--- src/rtl/roulette_pkg.sv ---
// Shared definitions for the even/odd roulette game.
// Holds the spinner state encoding, the LFSR geometry and step function, and
// the default result width/range shared with roulette_guessEvenOdd so that
// randnum widths line up across the two blocks.
package roulette_pkg;

  localparam int unsigned      LFSR_W      = 16;
  localparam logic [15:0]      LFSR_TAPS   = 16'hB400;
  localparam int unsigned      DEF_NUM_W   = 5;
  localparam int unsigned      DEF_MAX_NUM = 31;

  typedef enum logic {
    IDLE = 1'b0,
    SPIN = 1'b1
  } spin_state_e;

  // Galois right-shift step; a non-zero state never maps to zero.
  function automatic logic [LFSR_W-1:0] lfsr_next(input logic [LFSR_W-1:0] s);
    return (s >> 1) ^ (s[0] ? LFSR_TAPS : '0);
  endfunction

endpackage

--- src/rtl/roulette_lfsr16.sv ---
// Free-running 16-bit Galois LFSR used as the spinner's entropy source.
// Ports:
//   clk     - system clock
//   reset_n - synchronous active-low reset, loads seed (0 replaced by 1)
//   seed    - reset value
//   state   - current LFSR state, advances every cycle
module roulette_lfsr16
  import roulette_pkg::*;
(
  input  logic              clk,
  input  logic              reset_n,
  input  logic [LFSR_W-1:0] seed,
  output logic [LFSR_W-1:0] state
);

  logic [LFSR_W-1:0] state_q, state_d, seed_eff;

  always_comb begin
    // An all-zero seed would lock the LFSR, so substitute 1.
    seed_eff = (seed == '0) ? LFSR_W'(1) : seed;
    state_d  = lfsr_next(state_q);
  end

  always_ff @(posedge clk) begin
    if (!reset_n) state_q <= seed_eff;
    else          state_q <= state_d;
  end

  assign state = state_q;

endmodule

--- src/rtl/roulette_wheel_spinner.sv ---
// Roulette wheel spinner: on a spin_req rising edge runs a decelerating
// animation (step interval grows by STEP_INC each step) and then latches a
// reduced LFSR sample as the final result with a one-cycle valid pulse.
// Ports:
//   clk          - system clock
//   reset_n      - synchronous active-low reset
//   spin_req     - level spin request, rising edge starts a spin when idle
//   randnum      - latched final result, held until the next result
//   result_valid - one-cycle pulse when randnum updates
//   busy         - high while spinning
//   spin_display - animated value, equals randnum when idle
module roulette_wheel_spinner
  import roulette_pkg::*;
#(
  parameter int unsigned       NUM_W     = DEF_NUM_W,
  parameter int unsigned       MAX_NUM   = DEF_MAX_NUM,
  parameter int unsigned       CNT_W     = 24,
  parameter int unsigned       START_DIV = 2_500_000,
  parameter int unsigned       STEP_INC  = 500_000,
  parameter int unsigned       END_DIV   = 12_500_000,
  parameter logic [LFSR_W-1:0] SEED      = 16'hACE1
) (
  input  logic             clk,
  input  logic             reset_n,
  input  logic             spin_req,
  output logic [NUM_W-1:0] randnum,
  output logic             result_valid,
  output logic             busy,
  output logic [NUM_W-1:0] spin_display
);

  spin_state_e       state_q, state_d;
  logic [CNT_W-1:0]  tick_q, tick_d;
  logic [CNT_W-1:0]  interval_q, interval_d;
  logic [NUM_W-1:0]  randnum_q, randnum_d;
  logic [NUM_W-1:0]  display_q, display_d;
  logic              valid_q, valid_d;
  logic              busy_q, busy_d;
  logic              req_prev_q, req_prev_d;

  logic [LFSR_W-1:0] lfsr_state;
  logic [NUM_W-1:0]  reduced;
  logic [CNT_W:0]    interval_next;
  logic              spin_edge, step_hit, last_step;

  roulette_lfsr16 u_lfsr (
    .clk     (clk),
    .reset_n (reset_n),
    .seed    (SEED),
    .state   (lfsr_state)
  );

  // Fold the raw low bits into 0..MAX_NUM with a single subtraction.
  function automatic logic [NUM_W-1:0] reduce(input logic [LFSR_W-1:0] s);
    logic [NUM_W-1:0] r;
    r = s[NUM_W-1:0];
    if (r > NUM_W'(MAX_NUM)) r = r - NUM_W'(MAX_NUM + 1);
    return r;
  endfunction

  always_comb begin
    reduced       = reduce(lfsr_state);
    spin_edge     = spin_req & ~req_prev_q;
    // One extra bit so the end-of-spin compare cannot be fooled by overflow.
    interval_next = {1'b0, interval_q} + (CNT_W+1)'(STEP_INC);
    step_hit      = (tick_q == interval_q - CNT_W'(1));
    last_step     = interval_next > (CNT_W+1)'(END_DIV);

    state_d    = state_q;
    tick_d     = tick_q;
    interval_d = interval_q;
    randnum_d  = randnum_q;
    display_d  = display_q;
    valid_d    = 1'b0;
    busy_d     = busy_q;
    req_prev_d = spin_req;

    case (state_q)
      IDLE: begin
        if (spin_edge) begin
          state_d    = SPIN;
          busy_d     = 1'b1;
          tick_d     = '0;
          interval_d = CNT_W'(START_DIV);
        end
      end
      SPIN: begin
        if (step_hit) begin
          tick_d     = '0;
          display_d  = reduced;
          interval_d = interval_next[CNT_W-1:0];
          if (last_step) begin
            randnum_d = reduced;
            valid_d   = 1'b1;
            busy_d    = 1'b0;
            state_d   = IDLE;
          end
        end else begin
          tick_d = tick_q + CNT_W'(1);
        end
      end
      default: state_d = IDLE;
    endcase
  end

  always_ff @(posedge clk) begin
    if (!reset_n) begin
      state_q    <= IDLE;
      tick_q     <= '0;
      interval_q <= CNT_W'(START_DIV);
      randnum_q  <= '0;
      display_q  <= '0;
      valid_q    <= 1'b0;
      busy_q     <= 1'b0;
      req_prev_q <= 1'b0;
    end else begin
      state_q    <= state_d;
      tick_q     <= tick_d;
      interval_q <= interval_d;
      randnum_q  <= randnum_d;
      display_q  <= display_d;
      valid_q    <= valid_d;
      busy_q     <= busy_d;
      req_prev_q <= req_prev_d;
    end
  end

  assign randnum      = randnum_q;
  assign result_valid = valid_q;
  assign busy         = busy_q;
  assign spin_display = display_q;

endmodule

--- config.mk ---
export PLATFORM = asap7
export DESIGN_NAME = roulette_wheel_spinner
export DESIGN_NICKNAME = d
export VERILOG_FILES = /design/src/rtl/roulette_pkg.sv /design/src/rtl/roulette_lfsr16.sv /design/src/rtl/roulette_wheel_spinner.sv
export SDC_FILE = /design/constraint.sdc
export NUM_CORES = 1
export LEC_CHECK = 0
export ABC_AREA = 0
export BUFFER_PORTS_ARGS = -buffer_cell BUFx2_ASAP7_75t_R
export CORE_MARGIN = 1
export CORE_UTILIZATION = 56
export CORNER = TC
export DETAILED_ROUTE_END_ITERATION = 7
export GPL_ROUTABILITY_DRIVEN = 0
export HOLD_SLACK_MARGIN = 3.0
export PLACE_DENSITY = 0.77
export SLEW_MARGIN = 15
export SYNTH_ARGS = -nofsm -noshare
export SYNTH_HDL_FRONTEND = slang
export SYNTH_HIERARCHICAL = 1
export SYNTH_MINIMUM_KEEP_SIZE = 0
export SYNTH_SLANG_ARGS = --single-unit
--- constraint.sdc ---
# times in ps, capacitances in fF
create_clock -name clk -period 400 [get_ports clk]
set_input_delay 40 -clock clk [delete_from_list [all_inputs] [get_ports clk]]
set_output_delay 40 -clock clk [all_outputs]
set_load 1 [all_outputs]
==> results of run 1 <==
## power by group through the flow
stage / registers (W) / clock network, W / logic (W)
2_1_floorplan: 0.000234 / 0 / 0.0000364
3_3_place_gp: 0.000234 / 0 / 0.0000405
3_5_place_dp: 0.000234 / 0 / 0.0000406
4_1_cts: 0.000225 / 0.000170 / 0.0000419
5_1_grt: 0.000226 / 0.000177 / 0.0000458
6_report: 0.000225 / 0.000168 / 0.0000434
## final timing paths
check | start | slack [ps] | end | cells past startpoint
hold reg to reg | u_lfsr/state[1] | 52 | u_lfsr/state[0] | 1
setup reg to reg | interval_q[5] | -14 | randnum[1] | 9
setup / recovery | interval_q[5] | -14 | randnum[1] | 9
hold / removal | spin_req | 21 | req_prev_q | 3
## registers in the layout (all words and copies together), names as in the netlist
name / flops
busy: 1
interval_q: 19
req_prev_q: 1
result_valid: 1
u_lfsr/state: 16
state_q: 1
tick_q: 24
spin_display: 5
randnum: 5
## worst max-delay path, delay by kind of cell (launching register included)
family / cells / cell delay [ps]
and+or+nand+nor: 5 / 214
buffers and inverters: 1 / 27
AOI/OAI and AO/OA: 2 / 67
DFF: 1 / 63
xor gates and xnor gates: 1 / 37
## area by class of cell
class,instances,area (sq um)
Multi-Input combinational cell,367,40.87
Fill cell,582,38.96
Sequential cell,73,21.29
Timing Repair Buffer,80,7.655
Inverter,63,2.756
Tap cell,80,2.333
Clock buffer,12,1.633
Tie cell,31,1.356
Clock inverter,4,0.3791
## layer usage
layer | global-route usage (%) | up-vias | routed length, um | share of wire [%]
M1 | - | 2011 | - | -
M2 | 23.01 | 2743 | 512 | 38
M3 | 20.86 | 258 | 701 | 52
M4 | 1.852 | 32 | 111 | 8.2
M5 | 2.335 | 0 | 25 | 1.9
M6 | 0 | 0 | 0 | 0
M7 | 0 | - | 0 | 0
## cell usage in the layout, fill, tap and decap left out, drive strengths merged, types with 8 or more instances in the layout
| cell | n |
|---|---|
| TIEHI | 15 |
| AO21 | 39 |
| OR2 | 11 |
| OAI21 | 10 |
| TIELO | 16 |
| OR4 | 15 |
| BUF | 92 |
| XNOR2 | 23 |
| AND4 | 19 |
| OR3 | 30 |
| XOR2 | 17 |
| INV | 67 |
| NAND2 | 23 |
| AOI21 | 18 |
| AND3 | 28 |
| OA211 | 22 |
| AND2 | 37 |
| DFFHQN | 73 |
| OR5 | 9 |
| OA21 | 15 |
| NOR2 | 15 |
| AOI22 | 8 |
## stage by stage
step	TNS, ps	hold WS, ps	instances
final	-290.0	20.58	710
after global routing	-536.1	17.03	710
after CTS	-64.10	18.13	700
after detailed placement	-38.40	55.16	680
after global placement	0	54.54	680
after floorplan	-605.8	47.04	563
## what timing repair did
action / in CTS / in global routing
gates cloned: 1 / 2
pin swaps: 1 / 15
hold buffers: 1 / 0
endpoints found under the setup margin: 18 / 39
resized for setup: 3 / 18
endpoints found under the hold margin: 1 / 0
setup buffers: 2 / 8
==> flow_results.xml, run 1 <==
<?xml version="1.0" encoding="UTF-8"?>
<metrics>
  <group name="detailed_routing">
    <metric name="avgViaCountPerCell" unit="">7.104</metric>
    <metric name="route.final.wire_length" unit="um">1351</metric>
    <metric name="dr.pass1.iters" unit="">4</metric>
    <metric name="dr_total_vias" unit="">5044</metric>
    <metric name="drt_first_iter_violations" unit="">157</metric>
    <metric name="drtAntennaViolNets" unit="">0</metric>
    <metric name="post-route-drc-count" unit="">0</metric>
    <metric name="routed_wire_length_per_instance" unit="um">1.903</metric>
  </group>
  <group name="worst_setup_path">
    <metric name="timing.critical_path.from_type" unit="">flip-flop</metric>
    <metric name="setup.worst_path.class" unit="">reg2reg</metric>
    <metric name="worstPathArrival" unit="ps">475</metric>
    <metric name="critical_path.cell_chain" unit="">AND5x2 &gt; AND4x2 &gt; XNOR2x2 &gt; OA211x2 &gt; OR3x1 &gt; OR5x1 &gt; BUFx6f &gt; OR4x1 &gt; OA211x2</metric>
    <metric name="critPathMaxStageDelay" unit="ps">63</metric>
    <metric name="worst_path_max_delay_cell" unit="">DFFHQNx1_ASAP7_75t_R</metric>
    <metric name="worst_path_most_repeated_cell" unit="">OA211x2_ASAP7_75t_R</metric>
    <metric name="path_max_fanout" unit="">9</metric>
    <metric name="cp-end-kind" unit="">flip-flop</metric>
    <metric name="cp_data_required_time" unit="ps">461</metric>
  </group>
  <group name="timing">
    <metric name="worstMarginPinSlew" unit="ps">112.9</metric>
    <metric name="min_period_over_period" unit="%">103.5</metric>
    <metric name="fmax" unit="MHz">2415</metric>
    <metric name="timing_hold_violations_final" unit="">0</metric>
    <metric name="fin_worst_skew" unit="ps">4.876</metric>
    <metric name="post-route-min-period" unit="ps">414.1</metric>
    <metric name="grt_setup_unrepaired" unit="">true</metric>
    <metric name="setup_viol" unit="">36</metric>
    <metric name="report.final.slew_viol_count" unit="">0</metric>
    <metric name="finalWorstSetupSlack" unit="ps">-14.07</metric>
    <metric name="timing.slew.headroom" unit="%">64.73</metric>
  </group>
  <group name="layout">
    <metric name="utilization" unit="%">66.77</metric>
    <metric name="syn_to_final_growth" unit="%">17.13</metric>
    <metric name="final_cell_area" unit="sq um">78.27</metric>
    <metric name="final_layout_size_suffix_gt1_share" unit="%">38.41</metric>
    <metric name="design.final.nets" unit="">628</metric>
    <metric name="diodes" unit="">0</metric>
  </group>
  <group name="cts">
    <metric name="worstSkewPairLatency" unit="ps">65</metric>
    <metric name="cts.sink_count" unit="">73</metric>
    <metric name="inserted_clock_buffers" unit="">9</metric>
    <metric name="cts-root-to-sink-buffers" unit="">2</metric>
    <metric name="cts_tree" unit="">done</metric>
    <metric name="clkSlewWorstSetupHoldPaths" unit="ps">25</metric>
    <metric name="cts-htree-levels" unit="">3</metric>
    <metric name="root_buffer" unit="">BUFx4_ASAP7_75t_R</metric>
  </group>
  <group name="die">
    <metric name="fp.dieH" unit="um">12.92</metric>
    <metric name="initial_cell_density_of_the_core" unit="%">57.00</metric>
    <metric name="top_level_ports" unit="">15</metric>
    <metric name="placementRows" unit="">40</metric>
    <metric name="die_area" unit="sq um">167.0</metric>
    <metric name="core_area" unit="sq um">117.2</metric>
    <metric name="fp.dieW" unit="um">12.92</metric>
  </group>
  <group name="global_route">
    <metric name="grt_start_max_net_pins" unit="">35</metric>
    <metric name="grt_pass1_wl" unit="um">2123</metric>
    <metric name="first_global_vias" unit="">4548</metric>
    <metric name="global_route.overflow_total" unit="">0</metric>
    <metric name="groute.usage.overall" unit="%">9.919</metric>
  </group>
  <group name="placement">
    <metric name="buffer_ports.inserted" unit="">14</metric>
    <metric name="placed_cell_area" unit="sq um">73.67</metric>
    <metric name="dp_slack" unit="ps">-5.880</metric>
    <metric name="dp_hpwl" unit="um">989.5</metric>
  </group>
  <group name="yosys">
    <metric name="netlist_instances" unit="">534</metric>
    <metric name="synthesis.yosys.warnings" unit="">33</metric>
    <metric name="syn-mean-instance-area" unit="sq um">0.1251</metric>
    <metric name="synth.cell_area" unit="sq um">66.82</metric>
  </group>
  <group name="power">
    <metric name="static-leakage-power" unit="nW">83.14</metric>
    <metric name="power.share.clock" unit="%">38.5</metric>
    <metric name="p_switching" unit="W">0.0001104</metric>
    <metric name="p_comb_share" unit="%">9.9</metric>
    <metric name="sw_frac_of_total" unit="%">25.28</metric>
    <metric name="seq_power_share" unit="%">51.6</metric>
    <metric name="design_power_total" unit="W">0.0004368</metric>
    <metric name="power_per_cell_area" unit="nW/um^2">5581</metric>
    <metric name="power.ir.vdd_worst" unit="V">0.003689</metric>
    <metric name="p_int" unit="W">0.0003263</metric>
  </group>
  <group name="run_status">
    <metric name="status" unit="">finished, violations left</metric>
    <metric name="violations" unit="">setup timing</metric>
  </group>
  <group name="job">
    <metric name="max_cap_viols" unit="">0</metric>
  </group>
  <group name="min_path">
    <metric name="hp-class" unit="">in2reg</metric>
  </group>
</metrics>
(Power assumes the default switching activity.)
==> run 2, diff against run 1 <==
Settings changed: CORE_UTILIZATION 56 to 30, PLACE_DENSITY 0.77 to 0.47.
==> flow_results.xml, run 2 (synthesis results as in run 1) <==
<?xml version="1.0" encoding="UTF-8"?>
<metrics>
  <group name="min_path">
    <metric name="hp-class" unit="">in2reg</metric>
    <metric name="min_from" unit="">spin_req</metric>
    <metric name="hold_end" unit="">req_prev_q</metric>
    <metric name="whs_path_depth" unit="">3</metric>
  </group>
  <group name="worst_setup_path">
    <metric name="critPathMaxStageDelay" unit="ps">63</metric>
    <metric name="critical_path.cell_chain" unit="">AND5x2 &gt; AND4x2 &gt; XNOR2x2 &gt; OA211x2 &gt; OR3x1 &gt; OR5x1 &gt; BUFx6f &gt; OR4x1 &gt; OA211x2</metric>
    <metric name="critical_path.reg2reg.startpoint" unit="">interval_q[8]</metric>
    <metric name="cp-end-kind" unit="">flip-flop</metric>
    <metric name="r2r_slack" unit="ps">-14</metric>
    <metric name="cp_data_required_time" unit="ps">465</metric>
    <metric name="r2r_end" unit="">randnum[3]</metric>
    <metric name="worst_path_most_repeated_cell" unit="">OA211x2_ASAP7_75t_R</metric>
    <metric name="worst_path_max_delay_cell" unit="">DFFHQNx1_ASAP7_75t_R</metric>
    <metric name="critPathTopFamily" unit="">simple AND/OR/NAND/NOR gates</metric>
    <metric name="cp.buffers_inverters" unit="">1</metric>
    <metric name="worstPathArrival" unit="ps">478</metric>
    <metric name="setup.worst_path.class" unit="">reg2reg</metric>
    <metric name="path_max_fanout" unit="">10</metric>
    <metric name="reg2regPathDepth" unit="">9</metric>
    <metric name="timing.critical_path.from_type" unit="">flip-flop</metric>
  </group>
  <group name="die">
    <metric name="placementRows" unit="">54</metric>
    <metric name="top_level_ports" unit="">15</metric>
    <metric name="fp.dieH" unit="um">16.92</metric>
    <metric name="fp.dieW" unit="um">16.92</metric>
    <metric name="die_area" unit="sq um">286.4</metric>
    <metric name="core_area" unit="sq um">216.5</metric>
    <metric name="initial_cell_density_of_the_core" unit="%">30.86</metric>
  </group>
  <group name="global_route">
    <metric name="grt_pass1_wl" unit="um">2268</metric>
    <metric name="grt_start_max_net_pins" unit="">33</metric>
    <metric name="groute.usage.overall" unit="%">6.252</metric>
    <metric name="first_global_vias" unit="">4546</metric>
    <metric name="global_route.overflow_total" unit="">0</metric>
  </group>
  <group name="detailed_routing">
    <metric name="dr_total_vias" unit="">4893</metric>
    <metric name="wl_m3" unit="um">749</metric>
    <metric name="drtAntennaViolNets" unit="">0</metric>
    <metric name="avgViaCountPerCell" unit="">6.541</metric>
    <metric name="drt_first_iter_violations" unit="">117</metric>
    <metric name="m4RoutedLength" unit="um">74</metric>
    <metric name="post-route-drc-count" unit="">0</metric>
    <metric name="dr.pass1.iters" unit="">4</metric>
    <metric name="routed_length_on_m2" unit="um">650</metric>
    <metric name="routed_wire_length_per_instance" unit="um">1.997</metric>
    <metric name="route.final.wire_length" unit="um">1494</metric>
  </group>
  <group name="timing">
    <metric name="timing.slew.headroom" unit="%">67.81</metric>
    <metric name="grt_setup_unrepaired" unit="">true</metric>
    <metric name="finalWorstSetupSlack" unit="ps">-13.56</metric>
    <metric name="setup_viol" unit="">24</metric>
    <metric name="worstMarginPinSlew" unit="ps">103.0</metric>
    <metric name="fmax" unit="MHz">2418</metric>
    <metric name="post-route-min-period" unit="ps">413.6</metric>
    <metric name="timing_hold_violations_final" unit="">0</metric>
    <metric name="min_period_over_period" unit="%">103.4</metric>
    <metric name="fin_worst_skew" unit="ps">4.946</metric>
    <metric name="report.final.slew_viol_count" unit="">0</metric>
  </group>
  <group name="placement">
    <metric name="placed_cell_area" unit="sq um">75.57</metric>
    <metric name="buffer_ports.inserted" unit="">14</metric>
    <metric name="dp_hpwl" unit="um">1100</metric>
  </group>
  <group name="layout">
    <metric name="final_cell_area" unit="sq um">79.62</metric>
    <metric name="design.final.nets" unit="">638</metric>
    <metric name="utilization" unit="%">36.77</metric>
    <metric name="largest-register" unit="">tick_q</metric>
    <metric name="most_common_cell_after_layout_fill_and_taps_aside" unit="">DFFHQNx1_ASAP7_75t_R</metric>
    <metric name="syn_to_final_growth" unit="%">19.16</metric>
    <metric name="layout.cells.most_common_list" unit="">DFFHQNx1_ASAP7_75t_R (73), BUFx3_ASAP7_75t_R (67), INVx1_ASAP7_75t_R (63)</metric>
    <metric name="final_layout_size_suffix_gt1_share" unit="%">38.59</metric>
    <metric name="diodes" unit="">0</metric>
    <metric name="number_of_flip_flops_under_the_largest_register_name" unit="">24</metric>
  </group>
  <group name="cts">
    <metric name="inserted_clock_buffers" unit="">9</metric>
    <metric name="cts_tree" unit="">done</metric>
    <metric name="cts-root-to-sink-buffers" unit="">2</metric>
    <metric name="root_buffer" unit="">BUFx4_ASAP7_75t_R</metric>
    <metric name="worstSkewPairLatency" unit="ps">67</metric>
    <metric name="clkSlewWorstSetupHoldPaths" unit="ps">28</metric>
    <metric name="cts.sink_count" unit="">73</metric>
    <metric name="cts-htree-levels" unit="">3</metric>
  </group>
  <group name="power">
    <metric name="power_per_cell_area" unit="nW/um^2">5826</metric>
    <metric name="static-leakage-power" unit="nW">83.63</metric>
    <metric name="power.ir.vdd_worst" unit="V">0.001970</metric>
  </group>
  <group name="job">
    <metric name="max_cap_viols" unit="">0</metric>
  </group>
  <group name="run_status">
    <metric name="violations" unit="">setup timing</metric>
    <metric name="status" unit="">finished, violations left</metric>
  </group>
</metrics>
## run 2: power by group
part	total (W)	internal [W]	switching, W
sequential	0.000225	0.000221	0.00000345
combinational	0.0000440	0.0000212	0.0000228
clock	0.000195	0.0000992	0.0000957
total	0.000464	0.000342	0.000122
## run 2: worst max path at each step
stage,cells past startpoint,slack [ps],from,endpoint
5_1_grt,11,-22,interval_q[8],spin_display[1]
3_3_place_gp,11,-9,interval_q[8],randnum[4]
2_1_floorplan,11,-28,interval_q[6],interval_q[13]
3_5_place_dp,9,-10,interval_q[7],interval_q[15]
6_report,9,-14,interval_q[8],randnum[3]
4_1_cts,9,-10,interval_q[8],randnum[3]
## run 2: metal layers
layer	vias to the layer above	part of all wire (%)	track usage (%)
M1	2032	-	-
M2	2701	44	14.61
M3	141	50	12.96
M4	19	5.0	1.691
M5	0	1.3	0.9536
M6	0	0	0
M7	-	0	0
## run 2: what timing repair did
action / 4_1_cts / 5_1_grt
endpoints found under the setup margin: 26 / 40
gates resized for setup: 2 / 1
setup buffers: 3 / 6
hold buffers: 1 / 0
cloned: 0 / 3
pin swaps: 3 / 7
endpoints found under the hold margin: 1 / 0
## run 2: stage by stage
step	power [W]	setup slack, ps	hold slack, ps	std cells	TNS (ps)
detailed placement	0.0002755	-9.836	54.39	719	-79.68
floorplan	0.0002701	-28.04	47.04	563	-605.8
global route	0.0004773	-21.97	12.12	748	-454.2
CTS	0.0004659	-10.32	14.64	739	-129.6
global placement	0.0002758	-9.007	53.04	719	-77.12
finish	0.0004639	-13.56	16.33	748	-173.1
## run 2: final cells by class
| type | count | area (sq um) |
|---|---|---|
| fill | 1055 | 136.9 |
| multi-input combinational | 368 | 40.52 |
| sequential | 73 | 21.29 |
| timing repair buffer | 89 | 7.975 |
| tap | 108 | 3.149 |
| inverter | 63 | 2.756 |
| clock buffer | 11 | 1.793 |
| tie | 31 | 1.356 |
| clock inverter | 5 | 0.7873 |
## run 2: worst register-to-register path: stages, from the launching register on
cell and delay, ps:
DFFHQNx1_ASAP7_75t_R 63, AND5x2_ASAP7_75t_R 52, AND4x2_ASAP7_75t_R 45, XNOR2x2_ASAP7_75t_R 37, OA211x2_ASAP7_75t_R 31, OR3x1_ASAP7_75t_R 32
OR5x1_ASAP7_75t_R 49, BUFx6f_ASAP7_75t_R 26, OR4x1_ASAP7_75t_R 38, OA211x2_ASAP7_75t_R 39
==> run 3, diff against run 2 <==
Settings changed: GPL_TIMING_DRIVEN from default to 0, REMOVE_ABC_BUFFERS from default to 1.
==> flow_results.xml, run 3 (synthesis results as in run 1) <==
<?xml version="1.0" encoding="UTF-8"?>
<metrics>
  <group name="layout">
    <metric name="diodes" unit="">0</metric>
    <metric name="final_cell_area" unit="sq um">79.46</metric>
    <metric name="design.final.nets" unit="">633</metric>
    <metric name="largest-register" unit="">tick_q</metric>
    <metric name="number_of_flip_flops_under_the_largest_register_name" unit="">24</metric>
    <metric name="utilization" unit="%">36.70</metric>
    <metric name="syn_to_final_growth" unit="%">18.92</metric>
    <metric name="layout.cells.most_common_list" unit="">INVx1_ASAP7_75t_R (63), DFFHQNx1_ASAP7_75t_R (60), BUFx3_ASAP7_75t_R (45)</metric>
    <metric name="most_common_cell_after_layout_fill_and_taps_aside" unit="">INVx1_ASAP7_75t_R</metric>
    <metric name="final_layout_size_suffix_gt1_share" unit="%">40.94</metric>
  </group>
  <group name="timing">
    <metric name="timing_hold_violations_final" unit="">0</metric>
    <metric name="totalNegativeSetupSlack" unit="ps">-338.5</metric>
    <metric name="fmax" unit="MHz">2386</metric>
    <metric name="timing.hold.ws" unit="ps">17.96</metric>
    <metric name="finalWorstSetupSlack" unit="ps">-19.20</metric>
    <metric name="fin_worst_skew" unit="ps">4.371</metric>
    <metric name="worstMarginPinSlew" unit="ps">213.0</metric>
    <metric name="grt_setup_unrepaired" unit="">true</metric>
    <metric name="report.final.slew_viol_count" unit="">0</metric>
    <metric name="setup_viol" unit="">42</metric>
    <metric name="timing.slew.headroom" unit="%">33.42</metric>
    <metric name="min_period_over_period" unit="%">104.8</metric>
    <metric name="post-route-min-period" unit="ps">419.2</metric>
  </group>
  <group name="worst_setup_path">
    <metric name="setup.worst_path.class" unit="">reg2reg</metric>
    <metric name="r2r_end" unit="">randnum[1]</metric>
    <metric name="worstPathArrival" unit="ps">480</metric>
    <metric name="crit_path_end" unit="">randnum[1]</metric>
    <metric name="reg2regPathDepth" unit="">8</metric>
    <metric name="timing.critical_path.from_type" unit="">flip-flop</metric>
    <metric name="cp_data_required_time" unit="ps">460</metric>
    <metric name="critical_path.reg2reg.startpoint" unit="">interval_q[8]</metric>
    <metric name="path_max_fanout" unit="">5</metric>
    <metric name="crit_start" unit="">interval_q[8]</metric>
    <metric name="r2r_slack" unit="ps">-19</metric>
    <metric name="cp-end-kind" unit="">flip-flop</metric>
  </group>
  <group name="power">
    <metric name="power_per_cell_area" unit="nW/um^2">5123</metric>
    <metric name="design_power_total" unit="W">0.0004071</metric>
    <metric name="power.ir.vdd_worst" unit="V">0.001695</metric>
    <metric name="static-leakage-power" unit="nW">85.14</metric>
  </group>
  <group name="global_route">
    <metric name="groute.usage.overall" unit="%">6.532</metric>
    <metric name="grt_start_max_net_pins" unit="">61</metric>
    <metric name="global_route.overflow_total" unit="">0</metric>
    <metric name="grt_pass1_wl" unit="um">2326</metric>
    <metric name="first_global_vias" unit="">4579</metric>
  </group>
  <group name="detailed_routing">
    <metric name="dr_total_vias" unit="">5050</metric>
    <metric name="route.final.wire_length" unit="um">1536</metric>
    <metric name="avgViaCountPerCell" unit="">6.797</metric>
    <metric name="routed_wire_length_per_instance" unit="um">2.067</metric>
    <metric name="dr.pass1.iters" unit="">4</metric>
    <metric name="post-route-drc-count" unit="">0</metric>
    <metric name="drt_first_iter_violations" unit="">134</metric>
    <metric name="drtAntennaViolNets" unit="">0</metric>
  </group>
  <group name="job">
    <metric name="max_cap_viols" unit="">0</metric>
  </group>
  <group name="die">
    <metric name="fp.dieH" unit="um">16.92</metric>
    <metric name="fp.dieW" unit="um">16.92</metric>
    <metric name="die_area" unit="sq um">286.4</metric>
    <metric name="top_level_ports" unit="">15</metric>
    <metric name="placementRows" unit="">54</metric>
    <metric name="core_area" unit="sq um">216.5</metric>
    <metric name="initial_cell_density_of_the_core" unit="%">30.86</metric>
  </group>
  <group name="cts">
    <metric name="inserted_clock_buffers" unit="">9</metric>
    <metric name="cts-root-to-sink-buffers" unit="">2</metric>
    <metric name="worstSkewPairLatency" unit="ps">66</metric>
    <metric name="cts_tree" unit="">done</metric>
    <metric name="root_buffer" unit="">BUFx4_ASAP7_75t_R</metric>
    <metric name="clkSlewWorstSetupHoldPaths" unit="ps">27</metric>
    <metric name="cts.sink_count" unit="">73</metric>
    <metric name="cts-htree-levels" unit="">3</metric>
  </group>
  <group name="min_path">
    <metric name="hp-class" unit="">in2reg</metric>
  </group>
  <group name="run_status">
    <metric name="violations" unit="">setup timing</metric>
    <metric name="status" unit="">finished, violations left</metric>
  </group>
  <group name="placement">
    <metric name="buffer_ports.inserted" unit="">14</metric>
    <metric name="placed_cell_area" unit="sq um">69.47</metric>
    <metric name="dp_hpwl" unit="um">939.3</metric>
  </group>
</metrics>
run 3: changes by cell type in the layout (fill, tap and decap cells not counted), sizes merged:
cell     change
BUF          -9
INV          +2
OR5          +2
AND2         +1
CKINVDC      -1
run 3: power breakdown:
part	switching [W]	internal, W
combinational	0.0000224	0.0000208
clock	0.0000874	0.0000507
sequential	0.00000396	0.000222
run 3: what timing repair did:
| item | in CTS | in global routing |
|---|---|---|
| endpoints found under the setup margin | 55 | 49 |
| pin swaps | 35 | 21 |
| gates cloned | 6 | 1 |
| hold endpoints to repair | 1 | 0 |
| setup buffers | 52 | 13 |
| resized for setup | 39 | 6 |
| hold buffers | 1 | 0 |
run 3: cell type report:
| class | instances | area, sq um |
|---|---|---|
| inverters | 63 | 2.756 |
| fillers | 1018 | 137.1 |
| clock buffers | 10 | 0.9914 |
| multi-input cells | 371 | 41.14 |
| flip-flops and latches | 73 | 21.48 |
| well taps | 108 | 3.149 |
| clock inverters | 6 | 0.5249 |
| tie cells | 31 | 1.356 |
| repair buffers | 81 | 8.063 |
run 3: per-layer routing:
layer	up-vias	wire, um	GRT usage [%]	part of all wire [%]
M7	-	0	0	0
M6	0	0	0	0
M5	0	42	2.064	2.7
M4	36	84	1.443	5.5
M3	208	744	13.18	48
M2	2774	664	15.03	43
M1	2032	-	-	-
run 3: stage by stage:
step                worst slack (ps)  cells
global placement              -150.0    654
global route                  -24.33    743
CTS                           -22.22    729
floorplan                     -99.00    532
detailed placement            -153.5    654
finish                        -19.20    743
run 3: worst min path at each step:
stage / startpoint / endpoint / cells past startpoint
2_1_floorplan: reset_n / interval_q[5] / 1
4_1_cts: spin_req / req_prev_q / 3
5_1_grt: spin_req / req_prev_q / 3
6_report: spin_req / req_prev_q / 3
3_3_place_gp: u_lfsr/state[1] / u_lfsr/state[0] / 1
3_5_place_dp: u_lfsr/state[1] / u_lfsr/state[0] / 1
run 3: worst max-delay path, cell delays in order, from the launching register on:
cell and delay [ps]:
DFFHQNx2_ASAP7_75t_R 64, AND5x2_ASAP7_75t_R 49, BUFx3_ASAP7_75t_R 27, XNOR2x2_ASAP7_75t_R 39, OR3x1_ASAP7_75t_R 29, OR5x1_ASAP7_75t_R 59, OR5x2_ASAP7_75t_R 66, OR4x1_ASAP7_75t_R 41
OA211x2_ASAP7_75t_R 36
